File: src/rtl/fetch_queue.sv
// Fetch-to-decode instruction queue: DEPTH-entry in-order buffer of {pc, instr, misaligned}
// with valid/ready on both sides and a single-cycle flush for redirects.
module fetch_queue #(
  parameter int unsigned DEPTH     = 4,
  parameter logic [31:0] NOP_INSTR = 32'h00000013
) (
  input  logic                       clk,
  input  logic                       rst_n,
  input  logic                       flush,
  input  logic                       in_valid,
  output logic                       in_ready,
  input  logic [31:0]                in_pc,
  input  logic [31:0]                in_instr,
  output logic                       out_valid,
  input  logic                       out_ready,
  output logic [31:0]                out_pc,
  output logic [31:0]                out_instr,
  output logic                       out_misaligned,
  output logic [$clog2(DEPTH):0]     count
);

  localparam int unsigned AW = $clog2(DEPTH);
  localparam int unsigned CW = AW + 1;

  logic [31:0]   pc_mem   [DEPTH];
  logic [31:0]   instr_mem[DEPTH];
  logic          mis_mem  [DEPTH];

  logic [AW-1:0] wr_ptr;
  logic [AW-1:0] rd_ptr;
  logic [CW-1:0] count_q;
  logic [CW-1:0] count_next;
  logic          push;
  logic          pop;

  assign in_ready  = (count_q != CW'(DEPTH)) & ~flush;
  assign out_valid = (count_q != '0);
  assign push      = in_valid & in_ready;
  assign pop       = out_valid & out_ready;
  assign count     = count_q;

  always_comb begin
    count_next = count_q + {{AW{1'b0}}, push} - {{AW{1'b0}}, pop};
  end

  // Head fields are forced to a harmless NOP when empty so decode never sees stale storage.
  always_comb begin
    out_pc         = '0;
    out_instr      = NOP_INSTR;
    out_misaligned = 1'b0;
    if (out_valid) begin
      out_pc         = pc_mem[rd_ptr];
      out_instr      = instr_mem[rd_ptr];
      out_misaligned = mis_mem[rd_ptr];
    end
  end

  always_ff @(posedge clk or negedge rst_n) begin
    if (!rst_n) begin
      wr_ptr  <= '0;
      rd_ptr  <= '0;
      count_q <= '0;
    end else if (flush) begin
      wr_ptr  <= '0;
      rd_ptr  <= '0;
      count_q <= '0;
    end else begin
      if (push) wr_ptr <= wr_ptr + 1'b1;
      if (pop)  rd_ptr <= rd_ptr + 1'b1;
      count_q <= count_next;
    end
  end

  always_ff @(posedge clk) begin
    if (push) begin
      pc_mem[wr_ptr]    <= in_pc;
      instr_mem[wr_ptr] <= in_instr;
      mis_mem[wr_ptr]   <= (in_pc[1:0] != 2'b00);
    end
  end

endmodule

File: config.mk
export PLATFORM = ihp-sg13g2
export DESIGN_NAME = fetch_queue
export DESIGN_NICKNAME = d
export VERILOG_FILES = /design/src/rtl/fetch_queue.sv
export SDC_FILE = /design/constraint.sdc
export NUM_CORES = 1
export LEC_CHECK = 0
export BUFFER_PORTS_ARGS = -buffer_cell sg13g2_buf_2
export CAP_MARGIN = 5
export CORE_ASPECT_RATIO = 1.5
export CORE_MARGIN = 20
export CORE_UTILIZATION = 40
export DETAILED_ROUTE_END_ITERATION = 10
export GPL_TIMING_DRIVEN = 0
export PLACE_DENSITY = 0.64
export SYNTH_ARGS = -nofsm -noshare
export SYNTH_HDL_FRONTEND = slang
export SYNTH_SLANG_ARGS = --single-unit
File: constraint.sdc
create_clock -name clk -period 1.5 [get_ports clk]
set_clock_uncertainty 0.2 [all_clocks]
set_input_delay 0.3 -clock clk [delete_from_list [all_inputs] [get_ports clk]]
set_output_delay 0.3 -clock clk [all_outputs]
set_load 0.01 [all_outputs]
### Word-level counts from Yosys, hierarchy flattened

Memory sizes are Yosys's and may differ from the RTL's.
Index checks and enable logic that the tools add are counted.

| cells by class | value |
|---|---|
| mux-type cells | 10 |
| reductions and logical operators | 4 |
| bitwise logic cells | 4 |
| $add $sub $neg | 4 |
| equal/unequal tests | 1 |

Operators with widths:

| kind | count |
|---|---|
| 32-bit 2-to-1 mux | 2 |
| 2-bit 2-to-1 mux | 4 |
| 2-bit nonzero test | 3 |
| 2-bit by 1-bit adder with 2-bit output (second input constant) | 2 |
| 3-bit by 1-bit adder with 3-bit output | 1 |
| 1-bit bitwise AND | 3 |
| 1-bit 2-to-1 mux | 3 |
| 3-bit 2-to-1 mux | 1 |
| 3-bit inequality test (second input constant) | 1 |
| 3-bit nonzero test | 1 |
| 3-bit by 1-bit subtractor with 3-bit output | 1 |
| 1-bit inverter | 1 |

| storage, ports and cells | value |
|---|---|
| memories | 3 |
| RAM bits | 260 |
| output and inout bits | 70 |
| register bits after elaboration | 7 |

Memory list:

| name | depth | bits a word | rd ports | clocked after Yosys merged registers in | write ports | RTL line | RTL |
|---|---|---|---|---|---|---|---|
| instr_mem | 4 | 32 | 1 | 0 | 1 | 26 | `logic [31:0] instr_mem[DEPTH];` |
| pc_mem | 4 | 32 | 1 | 0 | 1 | 25 | `logic [31:0] pc_mem [DEPTH];` |
| mis_mem | 4 | 1 | 1 | 0 | 1 | 27 | `logic mis_mem [DEPTH];` |

### Depth between registers and ports, before layout

Gate-level depths: netlist (run 1).

| logic depth | value |
|---|---|
| depth after elaboration | 6 |
| mapped depth | 8 |
| mapped depth without buffers | 5 |

### Worst setup path after synthesis (run 1)

Ideal clock, no wire load.

| timing | value |
|---|---|
| path kind | register to output |
| from | register rd_ptr[0] |
| to | output out_pc[22] |
| arrival | 0.842 ns |
| cell stages (with the launch flop) | 6 |
| slack | 0.158 ns |
| cell sequence | dfrbpq_1 > buf_2 > buf_8 > buf_4 > mux4_1 > and2_1 |

| between the ends | value |
|---|---|
| word-level cells in the longest chain between the ends | 2 |

Ends and longest elaborated chain:

| what | RTL line | RTL |
|---|---|---|
| start: declaration | 30 | `logic [AW-1:0] rd_ptr;` |
| start signal: assignment | 69 | `if (pop) rd_ptr <= rd_ptr + 1'b1;` |
| memory read 4 x 32 bit | n/a |  |
| 32-bit 2-to-1 mux | 51 | `if (out_valid) begin` |
| end: declaration | 16 | `output logic [31:0] out_pc,` |

Every way passes these cells.

### Worst setup path after layout (run 1)

| timing | value |
|---|---|
| from | register rd_ptr[0] |
| to | output out_instr[18] |

| between the ends | value |
|---|---|
| word-level cells in the longest chain between the ends | 2 |

Ends and longest elaborated chain:

| what | RTL line | RTL |
|---|---|---|
| memory read 4 x 32 bit | n/a |  |
| 32-bit 2-to-1 mux | 51 |  |
| end: declaration | 17 | `output logic [31:0] out_instr,` |

Every way passes these cells.

==> results.toml, run 1 <==
[logic_synthesis]
ys_seq_area_share_pct = 57.9
synth_compound_gate_area_share_pct = 0.402
ys_types = 32
synth-simple-area-share_pct = 3.92
synth_comb_area_leader = "multiplexers"
yosysTopAreaCellShare_pct = 57.9
synth_mux_area_share_pct = 31.9
synth_seq_cells = 267
synth.area.top_cells = "dfrbpq_1 (58%), mux2_1 (21%), mux4_1 (11%), and2_1 (2.5%), buf_16 (2.4%)"
synth_top_area_cell = "dfrbpq_1"
ys_warn_count = 1
avgSynthCellArea_um2 = 29.5
netlist_area_um2 = 22600
synth-xor-area-share_pct = 0.193
ys.flop_type = "dfrbpq_1"
synth_cells = 766

[sta]
setup_ws_ps = -228
drv_fanout = 0
drv_slew = 0
post-route-min-period_ps = 1730
slew_headroom_pct = 93.1
final-hold-violation-count = 0
rsz0062_at_grt = "true"
setup_violations = 196
period_share_pct = 115
fmax_ghz = 0.579
tightest_slew_ps = 173
finalSetupTns_ps = -17410
timing.hold.ws_ps = 36.2

[hold_path]
whs_path_depth = 3
worstHoldStart = "flush"
min_to = "wr_ptr[0]$_DFFE_PN0P_"
hp-class = "in -> reg"

[clocking]
clock-root-buffer = "buf_16"
cts.sinks = 267
cts-root-to-sink-buffers = 3
cts_tree = "built"
clk_transition_reported_paths_ps = 30
htreeDepth = 3
clk_latency_ps = 270
cts_buffers = 43
cts_hold_buf = 0

[detailed_routing]
ant_nets = 0
drt_first_pass_iters = 4
vias_per_cell = 5.48
drcViolationCount = 0
via_count = 7207
initialDrtViolationCount = 225
wl_per_cell_um = 31.9
routed_wl_um = 41900

[global_routing]
grt-ovfl-total = 0
grt_pass1_vias = 8219
grtUsageTotal_pct = 7.18
grt_pass1_wl_um = 62600
grt_max_degree = 9
antenna_found_initial = 0

[setup_path]
r2r_end = "pc_mem[2][14]$_DFFE_PP_"
crit_required_ps = 1000
crit_arrival_ps = 1230
r2r_start = "count[1]$_DFF_PN0_"
crit_path_max_incr_delay_ps = 200
cp_max_fo = 8
cp_cell_sequence = "buf_8 > buf_2 > buf_8 > buf_16 > buf_16 > mux4_1 > and2_1 > buf_2"
cpMaxStageDelayCell = "mux4_1"
critPathLaunchType = "register"
ff2ff_setup_slack_ps = -60
reg2reg_depth = 13
path_class = "reg -> out"
endpoint_kind = "output port"

[floorplanning]
num_rows = 76
die_w_um = 234
die_area_um2 = 77500
taps = 0
core_um2 = 55600
ios = 139
start_util_pct = 40.7
fp.dieH_um = 331

[finish]
fill_cells = 2733
syn_to_final_growth_pct = 37.4
finalNonFillerCells = 1314
drive_gt1_share_pct = 25.9
nNetsFinal = 1378
antenna_cells = 0

[flow_run]
maxCapViolCount = 0

[place]
gp_congestion = 0.502
dp_cells = 1214
hpwl_um = 31000
portBuffers = 136
dpl_worst_slack_ps = -926

[run_status]
run_status = "finished, violations left"
violations = "setup timing"

[pwr]
p_per_area_nw_per_um2 = 737
power_leakage_nw = 1840
max-vdd-ir-drop_mv = 14.8
==> placed cells by master (no fill, tap or decap), types with 2 or more instances in the layout <==
master | netlist | layout
nand3_1 | 4 | 4
mux4_1 | 65 | 65
buf_4 | 6 | 16
nor3_1 | 2 | 2
mux2_1 | 261 | 261
nand4_1 | 2 | 2
inv_2 | 1 | 2
o21ai_1 | 2 | 2
xor2_1 | 2 | 2
buf_1 | 5 | 27
or3_1 | 2 | 2
dfrbpq_2 | 0 | 4
inv_1 | 3 | 2
buf_2 | 20 | 144
nor2b_1 | 2 | 2
a21oi_2 | 1 | 2
nand2b_1 | 2 | 2
a21oi_1 | 5 | 4
buf_16 | 12 | 103
dfrbpq_1 | 267 | 263
buf_8 | 17 | 59
nand2_1 | 4 | 3
nand2_2 | 2 | 3
and2_2 | 0 | 5
nor2_1 | 5 | 5
or2_1 | 4 | 4
and2_1 | 63 | 58
tiehi | 1 | 260
==> repair_timing <==
| item | CTS | global route |
|---|---|---|
| cloned | 0 | 0 |
| setup endpoints to repair | 310 | 297 |
| resized for setup | 216 | 58 |
| setup buffers | 41 | 26 |
| pin swaps | 20 | 10 |
==> synthesized netlist by cell type (4+ instances only) <==
cell type	instances
buf_4	6
buf_1	5
buf_2	20
or2_1	4
buf_8	17
mux2_1	261
nor2_1	5
nand3_1	4
buf_16	12
nand2_1	4
a21oi_1	5
and2_1	63
mux4_1	65
dfrbpq_1	267
==> metal layers <==
metal	track usage (%)	routed length, um	up-vias
Metal2	18.7	24000	3264
Metal5	0	0	-
Metal1	-	-	3929
Metal3	10.9	17800	14
Metal4	0	114	0
==> through the flow <==
step           util (%)  instance area (um^2)  total power, W
5_1_grt            55.9                 31000          0.0236
6_report           55.9                 31000          0.0229
2_1_floorplan         -                 24500          0.0147
3_3_place_gp       46.3                 25700          0.0154
4_1_cts            54.8                 30500          0.0229
3_5_place_dp       47.0                 26100          0.0155
==> state kept, by name (all words and copies together), names as in the netlist <==
register / flops
count: 3
instr_mem: 128
mis_mem: 4
pc_mem: 128
rd_ptr: 2
wr_ptr: 2
==> worst max path at each step <==
stage / end / cells after the start / from
global route: out_instr[30] / 9 / count[2]$_DFF_PN0_
global placement: out_instr[13] / 7 / count[2]$_DFF_PN0_
finish: out_instr[18] / 8 / rd_ptr[0]$_DFFE_PN0P_
detailed placement: out_pc[19] / 8 / rd_ptr[0]$_DFFE_PN0P_
CTS: out_pc[0] / 9 / count[1]$_DFF_PN0_
floorplan: out_pc[22] / 5 / rd_ptr[0]$_DFFE_PN0P_
==> worst max-delay path, delay by kind of cell, from the launching register on <==
kind,cells,cell delay [ps]
muxes,1,200
DFF,1,180
and+or+nand+nor,1,100
buffers and inverters,6,480
==> area by class of cell <==
| class | count | area, um^2 | share of cell area, % |
|---|---|---|---|
| sequential | 267 | 13100 | 42.2 |
| multi-input combinational | 434 | 8250 | 26.6 |
| timing repair buffer | 248 | 4120 | 13.3 |
| clock buffer | 50 | 2270 | 7.30 |
| tie | 260 | 1890 | 6.08 |
| buffer | 51 | 1410 | 4.55 |
| inverter | 4 | 25.4 | 0.0818 |
==> kinds of logic after synthesis <==
logic type             count (synthesis)
AO/OA/AOI/OAI                          9
flip-flops                           267
buffers and inverters                 64
XOR/XNOR                               3
other                                  1
multiplexers                         326
AND/OR/NAND/NOR                       96
==> report_power, final <==
group          total [W]  switching, W  internal [W]
Sequential        0.0129      0.000642        0.0122
Clock            0.00709       0.00224       0.00484
Combinational    0.00291      0.000872       0.00204
Total             0.0229       0.00376        0.0191
Note: power is estimated with default switching activity, not from simulation.
==> run 2: changes to the inputs <==
PLACE_DENSITY = 0.6   (was 0.64)
==> run 2 against run 1 <==
Fmax shrank 1.3%. Critical path type unchanged. Via count decreased by 0.74%. Final area fell by 0.78%. Global-route usage about the same. The flow still finishes with violations (setup timing). Register-to-register slack gained 70 ps.
==> results.toml, run 2 (synthesized netlist as in run 1, its figures left out) <==
[run_status]
run_status = "finished, violations left"
violations = "setup timing"

[sta]
slew_headroom_pct = 93.4
drv_slew = 0
post-route-min-period_ps = 1750
tightest_slew_ps = 166
fmax_ghz = 0.571
finalSetupTns_ps = -13090
rsz0062_at_grt = "true"
setup_ws_ps = -251
final-hold-violation-count = 0
setup_violations = 66
drv_fanout = 0
period_share_pct = 117

[pwr]
power_frac_clock_pct = 31.0
max-vdd-ir-drop_mv = 5.21
p_per_area_nw_per_um2 = 743
power_leakage_nw = 1850
p_sw_share_pct = 16.5
pwr-share-seq_pct = 56.2
total_power_w = 0.0229
switchingPower_w = 0.00378
p_int_w = 0.0191
combinationalPowerShare_pct = 12.8

[finish]
reg.largest.list = "instr_mem: 128 flops, pc_mem: 128 flops, mis_mem: 4 flops"
drive_gt1_share_pct = 24.7
nNetsFinal = 1361
layout_common_cells = "dfrbpq_1 (263), mux2_1 (261), tiehi (260), buf_2 (146), buf_16 (111)"
final_common_cell = "dfrbpq_1"
stdcell_area_um2 = 30800
syn_to_final_growth_pct = 36.3
antenna_cells = 0
post-route-util_pct = 55.4

[clocking]
clock-root-buffer = "buf_16"
cts-root-to-sink-buffers = 3
cts.sinks = 267
htreeDepth = 3
cts_tree = "built"
clk_latency_ps = 270
cts_buffers = 43
clk_transition_reported_paths_ps = 30

[flow_run]
maxCapViolCount = 0

[setup_path]
r2r_end = "pc_mem[1][28]$_DFFE_PP_"
crit_arrival_ps = 1250
cp_max_fo = 5
path_class = "reg -> out"
reg2reg_depth = 11
critPathCapture = "out_pc[31]"
endpoint_kind = "output port"
r2r_start = "count[1]$_DFF_PN0_"
crit_path_start = "rd_ptr[0]$_DFFE_PN0P_"
ff2ff_setup_slack_ps = 10
crit_required_ps = 1000
critPathLaunchType = "register"

[detailed_routing]
wl_per_cell_um = 32.3
vias_per_cell = 5.52
initialDrtViolationCount = 256
routed_wl_um = 41900
via_count = 7154
drt-metal2-wl_um = 23900
maxUsedRoutingLayer = "Metal4"
routed-wl-metal3_um = 17900
drcViolationCount = 0
drt_first_pass_iters = 4
ant_nets = 0
dr_wl_metal4_um = 105

[global_routing]
grt_max_degree = 9
grt_pass1_wl_um = 62300
grtUsageTotal_pct = 7.22
antenna_found_initial = 0
grt_pass1_vias = 8149
grt-ovfl-total = 0

[floorplanning]
die_w_um = 234
num_rows = 76
taps = 0
die_area_um2 = 77500
start_util_pct = 40.7
fp.dieH_um = 331
core_um2 = 55600
ios = 139

[place]
dpl_worst_slack_ps = -946
portBuffers = 136
gp_congestion = 0.498
dpl_cell_area_um2 = 26100
hpwl_um = 30900

[hold_path]
hp-class = "in -> reg"
## run 2: cell type report
type | count | area [um^2]
Buffer | 56 | 1650
Clock buffer | 50 | 2270
Fill cell | 2763 | 24800
Inverter | 4 | 25.4
Multi-Input combinational cell | 434 | 8240
Sequential cell | 267 | 13100
Tie cell | 260 | 1890
Timing Repair Buffer | 226 | 3640
## run 2: worst min-delay path by stage
stage | startpoint | endpoint | depth (start not counted)
floorplan | instr_mem[2][0]$_DFFE_PP_ | instr_mem[2][0]$_DFFE_PP_ | 1
global placement | instr_mem[0][20]$_DFFE_PP_ | instr_mem[0][20]$_DFFE_PP_ | 1
detailed placement | pc_mem[0][8]$_DFFE_PP_ | pc_mem[0][8]$_DFFE_PP_ | 1
CTS | flush | wr_ptr[0]$_DFFE_PN0P_ | 3
global route | flush | wr_ptr[0]$_DFFE_PN0P_ | 3
finish | flush | wr_ptr[0]$_DFFE_PN0P_ | 3
## run 2: critical path, stage by stage (launching register included)
cell      delay [ps]
dfrbpq_1         190
buf_8             90
buf_16            70
buf_16            70
buf_1             80
buf_8             70
mux4_1           210
and2_2           110
buf_8             80
## run 2: power by group through the flow
stage	Clock, W	Combinational (W)	Sequential [W]
floorplan	0	0.00198	0.0127
global placement	0	0.00246	0.0129
detailed placement	0	0.00254	0.0130
CTS	0.00718	0.00288	0.0129
global route	0.00743	0.00318	0.0130
finish	0.00711	0.00293	0.0129
## run 2: per-layer routing
metal   global-route usage, %  vias up
Metal5                      0        -
Metal4                      0        0
Metal3                   11.0       20
Metal2                   18.7     3228
Metal1                      -     3906
## run 2: what timing repair did
item,CTS,global route
endpoints found under the setup margin,310,290
pin swaps,25,6
setup buffers,32,12
resized for setup,206,42
endpoints found under the hold margin,0,0
hold buffers,0,0
## run 2: metrics by stage
stage	hold slack (ps)	std cells
after global placement	108	1161
after detailed placement	109	1214
after CTS	7.67	1293
final	44.6	1297
after global routing	4.69	1297
after floorplan	98.7	1025
==> run 3: changes to the inputs <==
clock period = 1.8 ns   (was 1.5 ns; I/O delays follow)
==> run 3 against run 2 <==
The run still ends with setup timing unresolved. Non-clock buffer count is 11 lower. First-iteration DRC count increased by 5.5%. Sequential share of layout area grew 1.4 points. Hold slack gained 60 ps. Critical path type unchanged.
==> results.toml, run 3 (synthesized netlist as in run 1, its figures left out) <==
[run_status]
run_status = "finished, violations left"
violations = "setup timing"

[place]
hpwl_um = 30900
portBuffers = 136
gp_congestion = 0.498
dpl_cell_area_um2 = 26100

[global_routing]
grt-ovfl-total = 0
grt_pass1_vias = 8116
antenna_found_initial = 0
grt_pass1_wl_um = 61700
grtUsageTotal_pct = 7.14
grt_max_degree = 9

[floorplanning]
core_um2 = 55600
die_area_um2 = 77500
start_util_pct = 40.7
fp.dieH_um = 331
taps = 0
die_w_um = 234
num_rows = 76
ios = 139

[clocking]
cts_buffers = 43
cts_tree = "built"
cts-root-to-sink-buffers = 3
clk_transition_reported_paths_ps = 30
clk_latency_ps = 260
cts_hold_buf = 0
cts.sinks = 267
clock-root-buffer = "buf_16"
htreeDepth = 3

[pwr]
p_per_area_nw_per_um2 = 637
power_leakage_nw = 1880
max-vdd-ir-drop_mv = 7.54

[sta]
rsz0062_at_grt = "true"
post-route-min-period_ps = 1810
tightest_slew_ps = 311
setup_ws_ps = -5.88
setup_violations = 1
period_share_pct = 100
fmax_ghz = 0.554
final-hold-violation-count = 0
drv_fanout = 0
slew_headroom_pct = 87.6
finalSetupTns_ps = -5.88
drv_slew = 0

[setup_path]
critPathLaunchType = "register"
path_common_cell = "buf_8"
crit_path_start = "rd_ptr[0]$_DFFE_PN0P_"
cp_cell_sequence = "buf_8 > buf_16 > buf_16 > buf_1 > buf_8 > mux4_1 > and2_2 > buf_8"
crit_arrival_ps = 1250
crit_path_max_incr_delay_ps = 210
r2r_start = "count[2]$_DFF_PN0_"
cp_max_fo = 5
cpMaxStageDelayCell = "mux4_1"
path_class = "reg -> out"
endpoint_kind = "output port"
crit_required_ps = 1240

[finish]
antenna_cells = 0
syn_to_final_growth_pct = 32.1
reg.largest.list = "instr_mem: 128 flops, pc_mem: 128 flops, mis_mem: 4 flops"
layout_common_cells = "dfrbpq_1 (263), mux2_1 (261), tiehi (260), buf_2 (160), buf_16 (89)"
stdcell_area_um2 = 29900
final_common_cell = "dfrbpq_1"
drive_gt1_share_pct = 23.6
fill_cells = 2846
nNetsFinal = 1350

[hold_path]
worstHoldStart = "flush"
hp-class = "in -> reg"

[detailed_routing]
wl_per_cell_um = 32.3
ant_nets = 0
initialDrtViolationCount = 270
vias_per_cell = 5.49
via_count = 7058
drcViolationCount = 0
drt_first_pass_iters = 4
routed_wl_um = 41500

[flow_run]
maxCapViolCount = 0
## run 3: cell count changes in the layout (fill, tap and decap cells not counted), sizes merged
cell,previous run,this run
buf,332,321
## run 3: worst max-delay path: cells and delay by family, from the launching register on
kind	cells	cell delay, ps
AND/OR/NAND/NOR	1	110
multiplexers	1	210
buffers and inverters	6	460
flip-flops	1	190
## run 3: area by class of cell
| class | instances | area, um^2 | share of cell area [%] |
|---|---|---|---|
| multi-input combinational | 434 | 8230 | 27.6 |
| tie | 260 | 1890 | 6.32 |
| sequential | 267 | 13100 | 43.8 |
| timing repair buffer | 215 | 2770 | 9.27 |
| inverter | 4 | 25.4 | 0.0851 |
| clock buffer | 50 | 2270 | 7.60 |
| buffer | 56 | 1590 | 5.32 |
## run 3: path summary, 6_finish.rpt
kind	slack, ps	to	cells past startpoint
min in group asynchronous	150	wr_ptr[1]$_DFFE_PN0P_	1
max in group asynchronous	1230	count[2]$_DFF_PN0_	1
worst min-delay path	100	wr_ptr[0]$_DFFE_PN0P_	3
worst max register to register	100	pc_mem[1][28]$_DFFE_PP_	9
worst min register to register	110	pc_mem[3][21]$_DFFE_PP_	1
worst max-delay path	-6	out_pc[31]	8
## run 3: metrics by stage
stage                     util [%]  setup slack [ps]  std cells  hold slack (ps)  total power [W]
after floorplan                  -               398       1025             98.7           0.0122
after global placement        46.3              84.6       1161              108           0.0128
after detailed placement      47.0              -706       1214              109           0.0129
after CTS                     53.3             -57.6       1281             66.3           0.0191
after global routing          53.7              -103       1286             68.2           0.0196
final                         53.7             -5.88       1286              104           0.0190
## run 3: repair_timing
action                     in CTS  in global routing
resized for setup             142                 19
gates cloned                    0                  0
setup buffers                  20                  6
setup endpoints to repair     242                156
pin swaps                      23                  4
## run 3: layer usage
| metal | share of wire (%) | routed length, um | GRT usage [%] | vias up |
|---|---|---|---|---|
| Metal1 | - | - | - | 3869 |
| Metal2 | 57 | 23500 | 18.3 | 3163 |
| Metal3 | 43 | 17800 | 11.0 | 26 |
| Metal4 | 0.51 | 211 | 0 | 0 |
| Metal5 | 0 | 0 | 0 | - |
## run 3: power breakdown
part	total [W]	internal [W]	switching (W)
logic	0.00236	0.00164	0.000716
clock network	0.00593	0.00404	0.00189
registers	0.0107	0.0102	0.000528
total	0.0190	0.0159	0.00314
